===== src/rtl/pipe_hazard_unit.sv =====
`default_nettype none
// +--------------------------------------------------------------------------+
// | pipe_hazard_unit: stall/flush/forward control with PC-write tracking and  |
// | saturating stall/flush event counters.                                    |
// | Revision: 1.0                                                             |
// +--------------------------------------------------------------------------+
module pipe_hazard_unit #(
  parameter int REG_BITS = 4,
  parameter int CNT_W    = 16
) (
  input  logic                clk,
  input  logic                rst,
  input  logic [REG_BITS-1:0] RA1D,
  input  logic [REG_BITS-1:0] RA2D,
  input  logic [REG_BITS-1:0] RA1E,
  input  logic [REG_BITS-1:0] RA2E,
  input  logic [REG_BITS-1:0] WA3E,
  input  logic [REG_BITS-1:0] WA3M,
  input  logic [REG_BITS-1:0] WA3W,
  input  logic                RegWriteE,
  input  logic                RegWriteM,
  input  logic                RegWriteW,
  input  logic                MemtoRegE,
  input  logic                PCSrcD,
  input  logic                BranchTakenE,
  input  logic                MemReadyM,
  output logic [1:0]          ForwardAE,
  output logic [1:0]          ForwardBE,
  output logic                StallF,
  output logic                StallD,
  output logic                StallE,
  output logic                StallM,
  output logic                FlushD,
  output logic                FlushE,
  output logic [CNT_W-1:0]    StallCount,
  output logic [CNT_W-1:0]    FlushCount
);

  localparam logic [REG_BITS-1:0] c_pc_reg  = REG_BITS'(15);
  localparam logic [CNT_W-1:0]    c_cnt_one = {{(CNT_W-1){1'b0}}, 1'b1};

  logic                r_pend_e;
  logic                r_pend_m;
  logic                r_pend_w;
  logic [CNT_W-1:0]    r_stall_cnt;
  logic [CNT_W-1:0]    r_flush_cnt;

  logic                w_memstall;
  logic                w_ldraw;
  logic                w_ldrstall;
  logic                w_pcwr_pending;
  logic                w_stall_f;
  logic                w_stall_d;
  logic                w_stall_e;
  logic                w_stall_m;
  logic                w_flush_d;
  logic                w_flush_e;
  logic [REG_BITS-1:0] w_ra_e [2];
  logic [1:0]          w_fwd  [2];

  assign w_ra_e[0] = RA1E;
  assign w_ra_e[1] = RA2E;

  // Memory stage has priority over Writeback; R15 reads always come from the PC path.
  for (genvar gi = 0; gi < 2; gi++) begin : g_fwd
    always_comb begin
      w_fwd[gi] = 2'b00;
      if (w_ra_e[gi] != c_pc_reg) begin
        if (RegWriteM && (WA3M == w_ra_e[gi])) begin
          w_fwd[gi] = 2'b10;
        end else if (RegWriteW && (WA3W == w_ra_e[gi])) begin
          w_fwd[gi] = 2'b01;
        end
      end
    end
  end

  assign w_memstall     = ~MemReadyM;
  assign w_ldraw        = MemtoRegE & RegWriteE & ((WA3E == RA1D) | (WA3E == RA2D));
  assign w_ldrstall     = w_ldraw & ~BranchTakenE;
  assign w_pcwr_pending = PCSrcD | r_pend_e | r_pend_m;

  always_comb begin
    w_stall_f = 1'b1;
    w_stall_d = 1'b1;
    w_stall_e = 1'b1;
    w_stall_m = 1'b1;
    w_flush_d = 1'b0;
    w_flush_e = 1'b0;
    if (!w_memstall) begin
      w_stall_f = w_ldrstall | w_pcwr_pending;
      w_stall_d = w_ldrstall;
      w_stall_e = 1'b0;
      w_stall_m = 1'b0;
      w_flush_d = w_pcwr_pending | r_pend_w | BranchTakenE;
      w_flush_e = w_ldrstall | BranchTakenE;
    end
  end

  // PC-write shift state freezes along with the rest of the pipeline.
  always_ff @(posedge clk or negedge rst) begin
    if (!rst) begin
      r_pend_e <= 1'b0;
      r_pend_m <= 1'b0;
      r_pend_w <= 1'b0;
    end else if (!w_memstall) begin
      r_pend_e <= PCSrcD & ~w_flush_e;
      r_pend_m <= r_pend_e;
      r_pend_w <= r_pend_m;
    end
  end

  always_ff @(posedge clk or negedge rst) begin
    if (!rst) begin
      r_stall_cnt <= '0;
    end else if (w_stall_d && (r_stall_cnt != {CNT_W{1'b1}})) begin
      r_stall_cnt <= r_stall_cnt + c_cnt_one;
    end
  end

  always_ff @(posedge clk or negedge rst) begin
    if (!rst) begin
      r_flush_cnt <= '0;
    end else if (w_flush_e && (r_flush_cnt != {CNT_W{1'b1}})) begin
      r_flush_cnt <= r_flush_cnt + c_cnt_one;
    end
  end

  // All controls are forced quiet while reset is held.
  assign ForwardAE  = rst ? w_fwd[0] : 2'b00;
  assign ForwardBE  = rst ? w_fwd[1] : 2'b00;
  assign StallF     = rst & w_stall_f;
  assign StallD     = rst & w_stall_d;
  assign StallE     = rst & w_stall_e;
  assign StallM     = rst & w_stall_m;
  assign FlushD     = rst & w_flush_d;
  assign FlushE     = rst & w_flush_e;
  assign StallCount = rst ? r_stall_cnt : '0;
  assign FlushCount = rst ? r_flush_cnt : '0;

endmodule
`default_nettype wire


===== config.mk =====
export PLATFORM = ihp-sg13g2
export DESIGN_NAME = pipe_hazard_unit
export DESIGN_NICKNAME = d
export VERILOG_FILES = /design/src/rtl/pipe_hazard_unit.sv
export SDC_FILE = /design/constraint.sdc
export NUM_CORES = 1
export LEC_CHECK = 0
export BUFFER_PORTS_ARGS = -buffer_cell sg13g2_buf_2
export CAP_MARGIN = 20
export CORE_MARGIN = 22
export CORE_UTILIZATION = 45
export DETAILED_ROUTE_END_ITERATION = 12
export PLACE_DENSITY = 0.71
export SLEW_MARGIN = 10
export SYNTH_ARGS = -nofsm -noshare
export SYNTH_HDL_FRONTEND = slang
export SYNTH_SLANG_ARGS = --single-unit

===== constraint.sdc =====
create_clock -name clk -period 1.6 [get_ports clk]
set_clock_uncertainty 0.2 [all_clocks]
set_input_delay 0.08 -clock clk [delete_from_list [all_inputs] [get_ports clk]]
set_output_delay 0.08 -clock clk [all_outputs]
set_load 0.02 [all_outputs]

---- Yosys cells after proc, flatten, opt, wreduce, memory -nomap -nowiden ----
Index checks and enable logic that the tools add are counted.
storage, ports and cells
  output and inout port bits .............. 42
  register bits after elaboration ......... 35
  input port bits ......................... 37
  logic and storage cells ................. 56
operators by class
  add/sub/neg operators ................... 2
  mux-type cells .......................... 15
  eq/ne operators ......................... 10
  bitwise gates (word level) .............. 18
  reduce and logical (&&, ||, !) cells .... 6
operator list
  operator               number
  $add 16x1->16 const B  2
  $mux 16                2
  $ne 16x16->1 const B   2
  $eq 4x4->1             6
  $mux 2                 6
  $and 1x1->1            9
  $ne 4x4->1 const B     2
  $mux 1                 7
  $or 1x1->1             7
  $logic_and 1x1->1      6
  $not 1->1              2

---- Depth between registers and ports, before layout ----
Gate-level depths: netlist of the first run.
  word-level depth ........................ 8
  gate-level depth with buffers ........... 7
  gate-level depth less buffers ........... 5

---- Least setup slack after synthesis of the first run ----
No wires, ideal clock.
  path kind ............................... reg-to-reg
  start point ............................. register r_stall_cnt[8]
  end point ............................... register r_stall_cnt[14]
  path buffers ............................ 1
  data arrival time ....................... 0.967 ns
  required time ........................... 1.278 ns
  stages on the path, launching flop included .. 7
  clock period less this slack ............ 1.289 ns
  slack ................................... 0.311 ns
  setup time .............................. 0.122 ns
  cells stage by stage .................... dfrbpq_1 > and4_1 > nand4_1 > buf_1 > or2_1 > a21oi_1 > mux2_1
on the way
  longest elaborated chain between the ends .. 2
  elaborated cells between the ends (all ways) .. 3
  those cells by class .................... add/sub (1); eq/ne (1); reduce/logical (1)
RTL lines
  what                                                                   line  RTL
  from (decl)                                                            45    logic [CNT_W-1:0] r_stall_cnt;
  from (signal assigned)                                                 117   r_stall_cnt <= r_stall_cnt + c_cnt_one;
  parallel branches: the longest is 2 deep, another holds $add 16x1->16  n/a
Parallel ways; which one is timed is not known.
A chain may end at the register's enable or synchronous reset.

---- Worst setup path after layout of the first run ----
  start point ............................. input port rst
  end point ............................... output port StallCount[13]
on the way
  longest elaborated chain between the ends .. 1
RTL lines
  what         line  RTL
  from (decl)  12    input logic rst,
  $mux 16      138   assign StallCount = rst ? r_stall_cnt : '0;
  to (decl)    35    output logic [CNT_W-1:0] StallCount,
Every way passes these cells.

==> metrics, run 1 <==
global placement routability congestion a little under 0.6; max frequency about 700 MHz; register area share after synthesis about two fifths; Clock Path Buffers 2; WP data arrival between 1000 and 1500 ps; cell breakdown of the critical path dlygate4sd3_1 -> buf_2 -> buf_1 -> buf_1 -> buf_1 -> and2_1 -> buf_2; DRC viols 0; CP max stage cell dlygate4sd3_1; n_diodes 0; routed len/inst about 23 um; Die X 140 um; Post-Syn Area roughly 4200 um2; Die Ht about 140 um; Clock Latency Late Sink between 200 and 250 ps; H-tree Lvls 3; Overall Power ~2600 uW; hold slack 71.7 ps; startpoint types input port; unrepaired setup endpoints after global routing false; Final Slew Violations 0; initial antenna violation count 0; setup violators final 0; Routed WL around 8500 um; first-pass GRT wire length about 13,000 um; total of max-cap violations 0; Crit Path Class input port to primary output; Req. time, crit path 1320 ps; Final Hold Fails 0; slew of the pin with the lowest slew margin between 300 and 400 ps; DR pass1 iterations 4; Final period util roughly 91%; post-detailed-placement half-perimeter wirelength between 7000 and 8000 um; CTS clk-pin slew, worst paths about 40 ps; most common cell after layout, fill and taps aside buf_2; Crit. End Element primary output; gr ovfl total 0; Pwr per Cell Area around 510 nW/um2; Area Growth Syn to Fin 22.9%; layout net count 400; Initial Utilization 46.0%; pins over their fanout limit 0; Worst Hold Class input port to flip-flop; Resize count post-CTS 0; CP dominant cell by count buf_1; PnR worst setup slack 140 ps; layout cell share with drive strength beyond 1 about a quarter; Worst slew margin approximately 88%; Max IR drop VDD roughly 4.1 mV; setup TNS 0 ps; # port buffers 78; Most used DFF post-synth dfrbpq_1; Tap Count 0; Design Area, Final ~5000 um2; setup slack after placement 150 ps; vias in the first global route 2,098; CTS Hold Buffers Added 4; via count just over 2,000; Area after DPL between 4000 and 5000 um2; post-CTS setup buffers 0; FF+latch count, synth 35; CTS sink cnt 35; DIE AREA about 20,000 um2; Netlist cell types 32; leakage 0.273 uW; Initial DRC Count 106; Detail Route Antenna Nets 0; Yosys Warn Count 1; Crit Path Max Fanout 8; pin count of the biggest net entering global routing 9; status finished clean; num rows 25; core area 9070 um2; Cells after Synth about 260; synthesized net count 299; most frequent cells in the layout buf_2, dfrbpq_1, and2_1; Syn Area/Cell roughly 16 um2; IO Pins 79; number of vias per cell between 5 and 6; CTS tree built; GRT Overall Usage a little over 6%; root buf cell buf_4; CP max stage delay 340 ps; min cycle time layout 1460 ps; CTS buffer count 9
[cells in the mapped netlist (all sizes together), types with 4 or more instances]
library cell / number / area [um2]
xnor2: 19 / 276
inv: 13 / 70.8
a21oi: 11 / 99.8
nor3: 13 / 132
nand3: 13 / 118
and4: 5 / 72.6
nand4: 10 / 109
nor2: 14 / 102
buf: 14 / 134
dfrbpq: 35 / 1710
mux2: 4 / 72.6
and2: 33 / 299
xor2: 29 / 421
nor4: 11 / 185
nand2: 11 / 83.5
o21ai: 8 / 72.6
nand2b: 6 / 54.4
[state kept, by name, summed over array words and instances (netlist names)]
name,count
r_pend_e,1
r_stall_cnt,16
r_pend_m,1
r_pend_w,1
r_flush_cnt,16
[path summary, 6_finish.rpt]
path                       slack (ps)        endpoint  cells past startpoint      startpoint
max                               140  StallCount[13]                      7             rst
min                                70  r_flush_cnt[9]                      5       MemtoRegE
max reg2reg                       160  r_flush_cnt[2]                      5  r_flush_cnt[9]
min reg2reg                        90  r_stall_cnt[5]                      1  r_stall_cnt[5]
max in group asynchronous         480  r_flush_cnt[3]                      4             rst
min in group asynchronous         240        r_pend_e                      2             rst
[kinds of logic (layout without fill, tap and decap cells)]
group	count (synthesis)	count (layout)	share of synthesized area [%]
muxes	4	4	1.74
DFF	35	35	41.1
AOI/OAI and AO/OA	24	24	5.65
and+or+nand+nor	124	124	29.9
buffers and inverters	27	131	4.92
xor gates and xnor gates	48	48	16.7
[per-stage QoR]
| step | instances | utilization, % |
|---|---|---|
| floorplan | 262 | - |
| global placement | 348 | 54.1 |
| detailed placement | 348 | 54.1 |
| CTS | 366 | 56.5 |
| global route | 366 | 56.5 |
| finish | 366 | 56.5 |
[critical path, delay by kind of cell]
kind	cells	cell delay, ps
simple gates	1	110
buf+inv	6	990
[layer usage]
layer   vias up  wire length, um  track usage [%]  share of wire [%]
Metal5        -                0                0                  0
Metal4        0              142                0                1.7
Metal3       29             3850             9.54                 45
Metal2      894             4550             15.4                 53
Metal1     1123                -                -                  -
[power by group]
part           switching [uW]  internal [uW]  total, uW
combinational             325            284        609
sequential                122           1470       1600
clock                     204            215        419
total                     650           1970       2620
[area by class of cell]
type,instances,area [um2]
fillers,509,3940
multi-input cells,200,2250
flip-flops and latches,35,1710
repair buffers,104,933
clock buffers,9,131
inverters,13,70.8
clock inverters,5,27.2
(Power assumes the default switching activity.)
==> run 2: changes to the inputs <==
Clock period 1.6 ns to 1.7 ns, I/O delays scaled along.
==> metrics, run 2 (same netlist as run 1, synthesis figures left out) <==
status finished clean; register area roughly 1700 um2; Crit. End Element flip-flop; layout net count 398; routed len/inst 23.6 um; Crit Path Max Fanout 8; global placement routability congestion roughly 0.59; WP data arrival roughly 1400 ps; Initial Utilization between 40% and 50%; number of vias per cell around 5.5; CP max stage cell dfrbpq_1; min cycle time layout between 1000 and 1500 ps; most common cell after layout, fill and taps aside buf_2; Reg-to-Reg Start r_stall_cnt[0]; Req. time, crit path 1610 ps; r2r setup slk ~260 ps; # port buffers between 70 and 80; H-tree Lvls 3; IO Pins a little under 80; Die Ht between 100 and 150 um; core area 9070 um2; DRC viols 0; slew of the pin with the lowest slew margin about 310 ps; most frequent cells in the layout buf_2, dfrbpq_1, and2_1; Routed WL approximately 8600 um; Worst Hold Class input port to flip-flop; pin count of the biggest net entering global routing 9; CTS buffer count 9; startpoint types flip-flop; Area Growth Syn to Fin 22.4%; leakage approximately 0.27 uW; n_diodes 0; CTS sink cnt 35; Resize count post-CTS 0; unrepaired setup endpoints after global routing false; Overall Power 2460 uW; num rows 25; setup violators final 0; initial antenna violation count 0; CTS Hold Buffers Added 3; cell depth of the worst flop-to-flop path 6; CTS tree built; DIE AREA between 15,000 and 20,000 um2; Hold Crit Depth 5; # fillers approximately 520; DR pass1 iterations 4; Clock Latency Late Sink 220 ps; Crit Path Class flip-flop to flip-flop; CTS clk-pin slew, worst paths ~40 ps; gr ovfl total 0; root buf cell buf_4; Final period util between 80% and 90%; layout cell share with drive strength beyond 1 between 20% and 30%; Tap Count 0; biggest regs r_flush_cnt (16), r_stall_cnt (16); Detail Route Antenna Nets 0; Clock Path Buffers 2; worst hold start MemtoRegE; Final Slew Violations 0; Final Hold Fails 0; pins over their fanout limit 0; vias in the first global route roughly 2,200; R2R Path End r_stall_cnt[13]; CP max stage delay between 200 and 250 ps; multi-input logic area 2250 um2; total of max-cap violations 0; cell breakdown of the critical path and4_1 -> nand2_1 -> a221oi_1 -> buf_1 -> nand4_1 -> xnor2_1; setup TNS 0 ps; via count roughly 2,000; GRT Overall Usage about 6%; Hold Path End r_flush_cnt[9]; first-pass GRT wire length around 13,000 um; Pwr per Cell Area about 480 nW/um2; max frequency slightly below 700 MHz; Max IR drop VDD about 4.5 mV; Initial DRC Count between 100 and 150; post-detailed-placement half-perimeter wirelength 7130 um; Worst slew margin 87.5%; post-CTS setup buffers 0; Die X 140 um
## run 2: layer usage
layer | routed length (um) | GRT usage (%)
Metal3 | 3840 | 9.56
Metal4 | 54 | 0
Metal2 | 4700 | 15.5
Metal5 | 0 | 0
## run 2: metrics by stage
step	hold slack (ps)	cells	worst slack, ps	utilization (%)	area [um2]
2_1_floorplan	-18.0	262	411	-	4170
3_3_place_gp	74.9	347	300	54.0	4900
3_5_place_dp	77.3	347	250	54.0	4900
4_1_cts	64.6	364	259	56.3	5100
5_1_grt	96.2	364	160	56.3	5100
6_report	65.3	364	256	56.3	5100
## run 2: how the worst max path moves through the flow
| stage | startpoint | endpoint | slack (ps) | cells past startpoint |
|---|---|---|---|---|
| 2_1_floorplan | r_stall_cnt[8] | r_stall_cnt[14] | 410 | 6 |
| 3_3_place_gp | WA3E[0] | r_flush_cnt[12] | 300 | 7 |
| 3_5_place_dp | WA3E[0] | r_flush_cnt[11] | 250 | 7 |
| 4_1_cts | r_stall_cnt[0] | r_stall_cnt[13] | 260 | 6 |
| 5_1_grt | r_stall_cnt[0] | r_stall_cnt[13] | 160 | 6 |
| 6_report | r_stall_cnt[0] | r_stall_cnt[13] | 260 | 6 |
## run 2: layout make-up
cell class                      instances  area share [%]
Multi-Input combinational cell        200            44.1
Clock inverter                          5           0.533
Inverter                               13            1.39
Sequential cell                        35            33.6
Timing Repair Buffer                  102            17.8
Clock buffer                            9            2.56
## run 2: critical path, delay by kind of cell (launching register included)
| kind | cells | cell delay [ps] |
|---|---|---|
| compound gates | 1 | 90 |
| simple gates | 3 | 490 |
| flops | 1 | 230 |
| xor+xnor | 1 | 120 |
| buf+inv | 1 | 190 |
## run 2: where the power goes
| group | internal (uW) | switching, uW | total (uW) |
|---|---|---|---|
| sequential | 1390 | 122 | 1510 |
| clock | 202 | 190 | 392 |
| combinational | 263 | 293 | 556 |
==> run 3: changes to the inputs <==
Settings changed: PLACE_DENSITY 0.71 to 0.74.
Clock period 1.7 ns to 1.19 ns, I/O delays scaled along.
==> metrics, run 3 (same netlist as run 1, synthesis figures left out) <==
GRT Overall Usage under 10%; num rows 25; Pwr per Cell Area between 600 and 700 nW/um2; Crit Path Max Fanout 2; PnR worst setup slack -158 ps; DR pass1 iterations 4; initial antenna violation count 0; Max IR drop VDD between 5 and 6 mV; Top Family by Delay on Critical Path simple AND/OR/NAND/NOR gates; IO Pins 79; most frequent cells in the layout buf_2, buf_1, and2_1; CTS sink cnt 35; Req. time, crit path 1100 ps; number of vias per cell between 5 and 6; setup violators final 32; Detail Route Antenna Nets 0; layout net count approximately 460; biggest regs r_flush_cnt (16), r_stall_cnt (16); final std cells w/o fill about 430; # fillers around 480; Initial DRC Count 151; pins over their fanout limit 0; final core occ roughly 64%; Clock Latency Late Sink 220 ps; H-tree Lvls 3; first-pass GRT wire length 15,000 um; min cycle time layout 1350 ps; Die X roughly 140 um; cell breakdown of the critical path nand4_1 -> nor4_2 -> buf_2 -> nand3_1 -> nor3_2 -> mux2_1; Worst Hold Class input port to asynchronous set/reset pin; routed len/inst around 23 um; WP data arrival roughly 1300 ps; global placement routability congestion approximately 0.58; Metal3 usage roughly a tenth; Initial Utilization 46.0%; status complete, but fails checks; Die Ht 140 um; layer with the highest usage Metal2; root buf cell buf_4; DIE AREA between 15,000 and 20,000 um2; Placed Cells ~390; Tap Count 0; max frequency 742 MHz; leakage between 0.2 and 0.25 uW; Design Area, Final roughly 6000 um2; Overall Power ~3800 uW; Crit Path Class flip-flop to flip-flop; pin count of the biggest net entering global routing 9; CTS tree built; Final Slew Violations 0; CTS clk-pin slew, worst paths about 40 ps; most common cell after layout, fill and taps aside buf_2; CP max stage delay 190 ps; setup slack after placement -177 ps; Final Hold Fails 0; core area ~9000 um2; startpoint types flip-flop; Final period util 113%; CP max stage cell dfrbpq_2; gr ovfl total 0; failing checks setup timing; worst path buffer plus inverter count 1; GRT Metal4 Usage 0.167%; layout cell share with drive strength beyond 1 about 33%; Worst slew margin about nine tenths; slew of the pin with the lowest slew margin about 270 ps; Area Growth Syn to Fin 40.1%; n_diodes 0; unrepaired setup endpoints after global routing true; Clock Path Buffers 2; total of max-cap violations 0; Area after DPL ~5400 um2; DRC viols 0; Crit. End Element flip-flop; post-detailed-placement half-perimeter wirelength ~7800 um; # port buffers 78; CTS buffer count 9; GR Util Metal2 17.7%; Routed WL 9980 um; vias in the first global route 2,359; via count ~2,300
[run 3: cell count changes in the layout (fill, tap and decap cells not counted), moves of 5 or more]
cell,delta
buf_1,+45
nor3_1,-9
nor3_2,+9
buf_2,+7
dfrbpq_1,-6
dfrbpq_2,+6
buf_8,+5
[run 3: power breakdown]
group / total [uW] / internal [uW] / switching, uW
logic: 1110 / 518 / 593
clock network: 578 / 299 / 279
registers: 2070 / 1990 / 76.9
[run 3: per-stage QoR]
stage	setup TNS, ps	hold slack, ps
floorplan	-313	-43.5
global placement	-1680	49.4
detailed placement	-2610	47.5
CTS	-2200	16.5
global route	-4780	22.4
finish	-2730	15.0
[run 3: cell type report]
class | count | area, um2 | area share (%)
clock buffers | 10 | 138 | 2.36
clock inverters | 5 | 27.2 | 0.466
multi-input cells | 200 | 2390 | 40.8
inverters | 13 | 70.8 | 1.21
flip-flops and latches | 35 | 1730 | 29.5
repair buffers | 162 | 1500 | 25.6
[run 3: final timing paths]
path                                       from               to  slack, ps  depth (start not counted)
worst max-delay path             r_flush_cnt[9]  r_flush_cnt[14]       -160                          6
worst min-delay path                        rst   r_stall_cnt[5]         10                          2
worst max register to register   r_flush_cnt[9]  r_flush_cnt[14]       -160                          6
worst min register to register  r_flush_cnt[15]  r_flush_cnt[15]        110                          1
max in group asynchronous                   rst   r_flush_cnt[0]        450                          4
min in group clk                      MemReadyM         r_pend_e         30                          4
[run 3: per-layer routing]
metal / up-vias / routed length [um]
Metal1: 1242 / -
Metal2: 1031 / 5470
Metal3: 51 / 4250
Metal4: 0 / 263
Metal5: - / 0
[run 3: timing repair]
item	CTS	global route
gates resized for setup	11	11
pin swaps	14	12
hold endpoints to repair	2	0
setup buffers	9	5
setup endpoints to repair	33	35
hold buffers	3	0
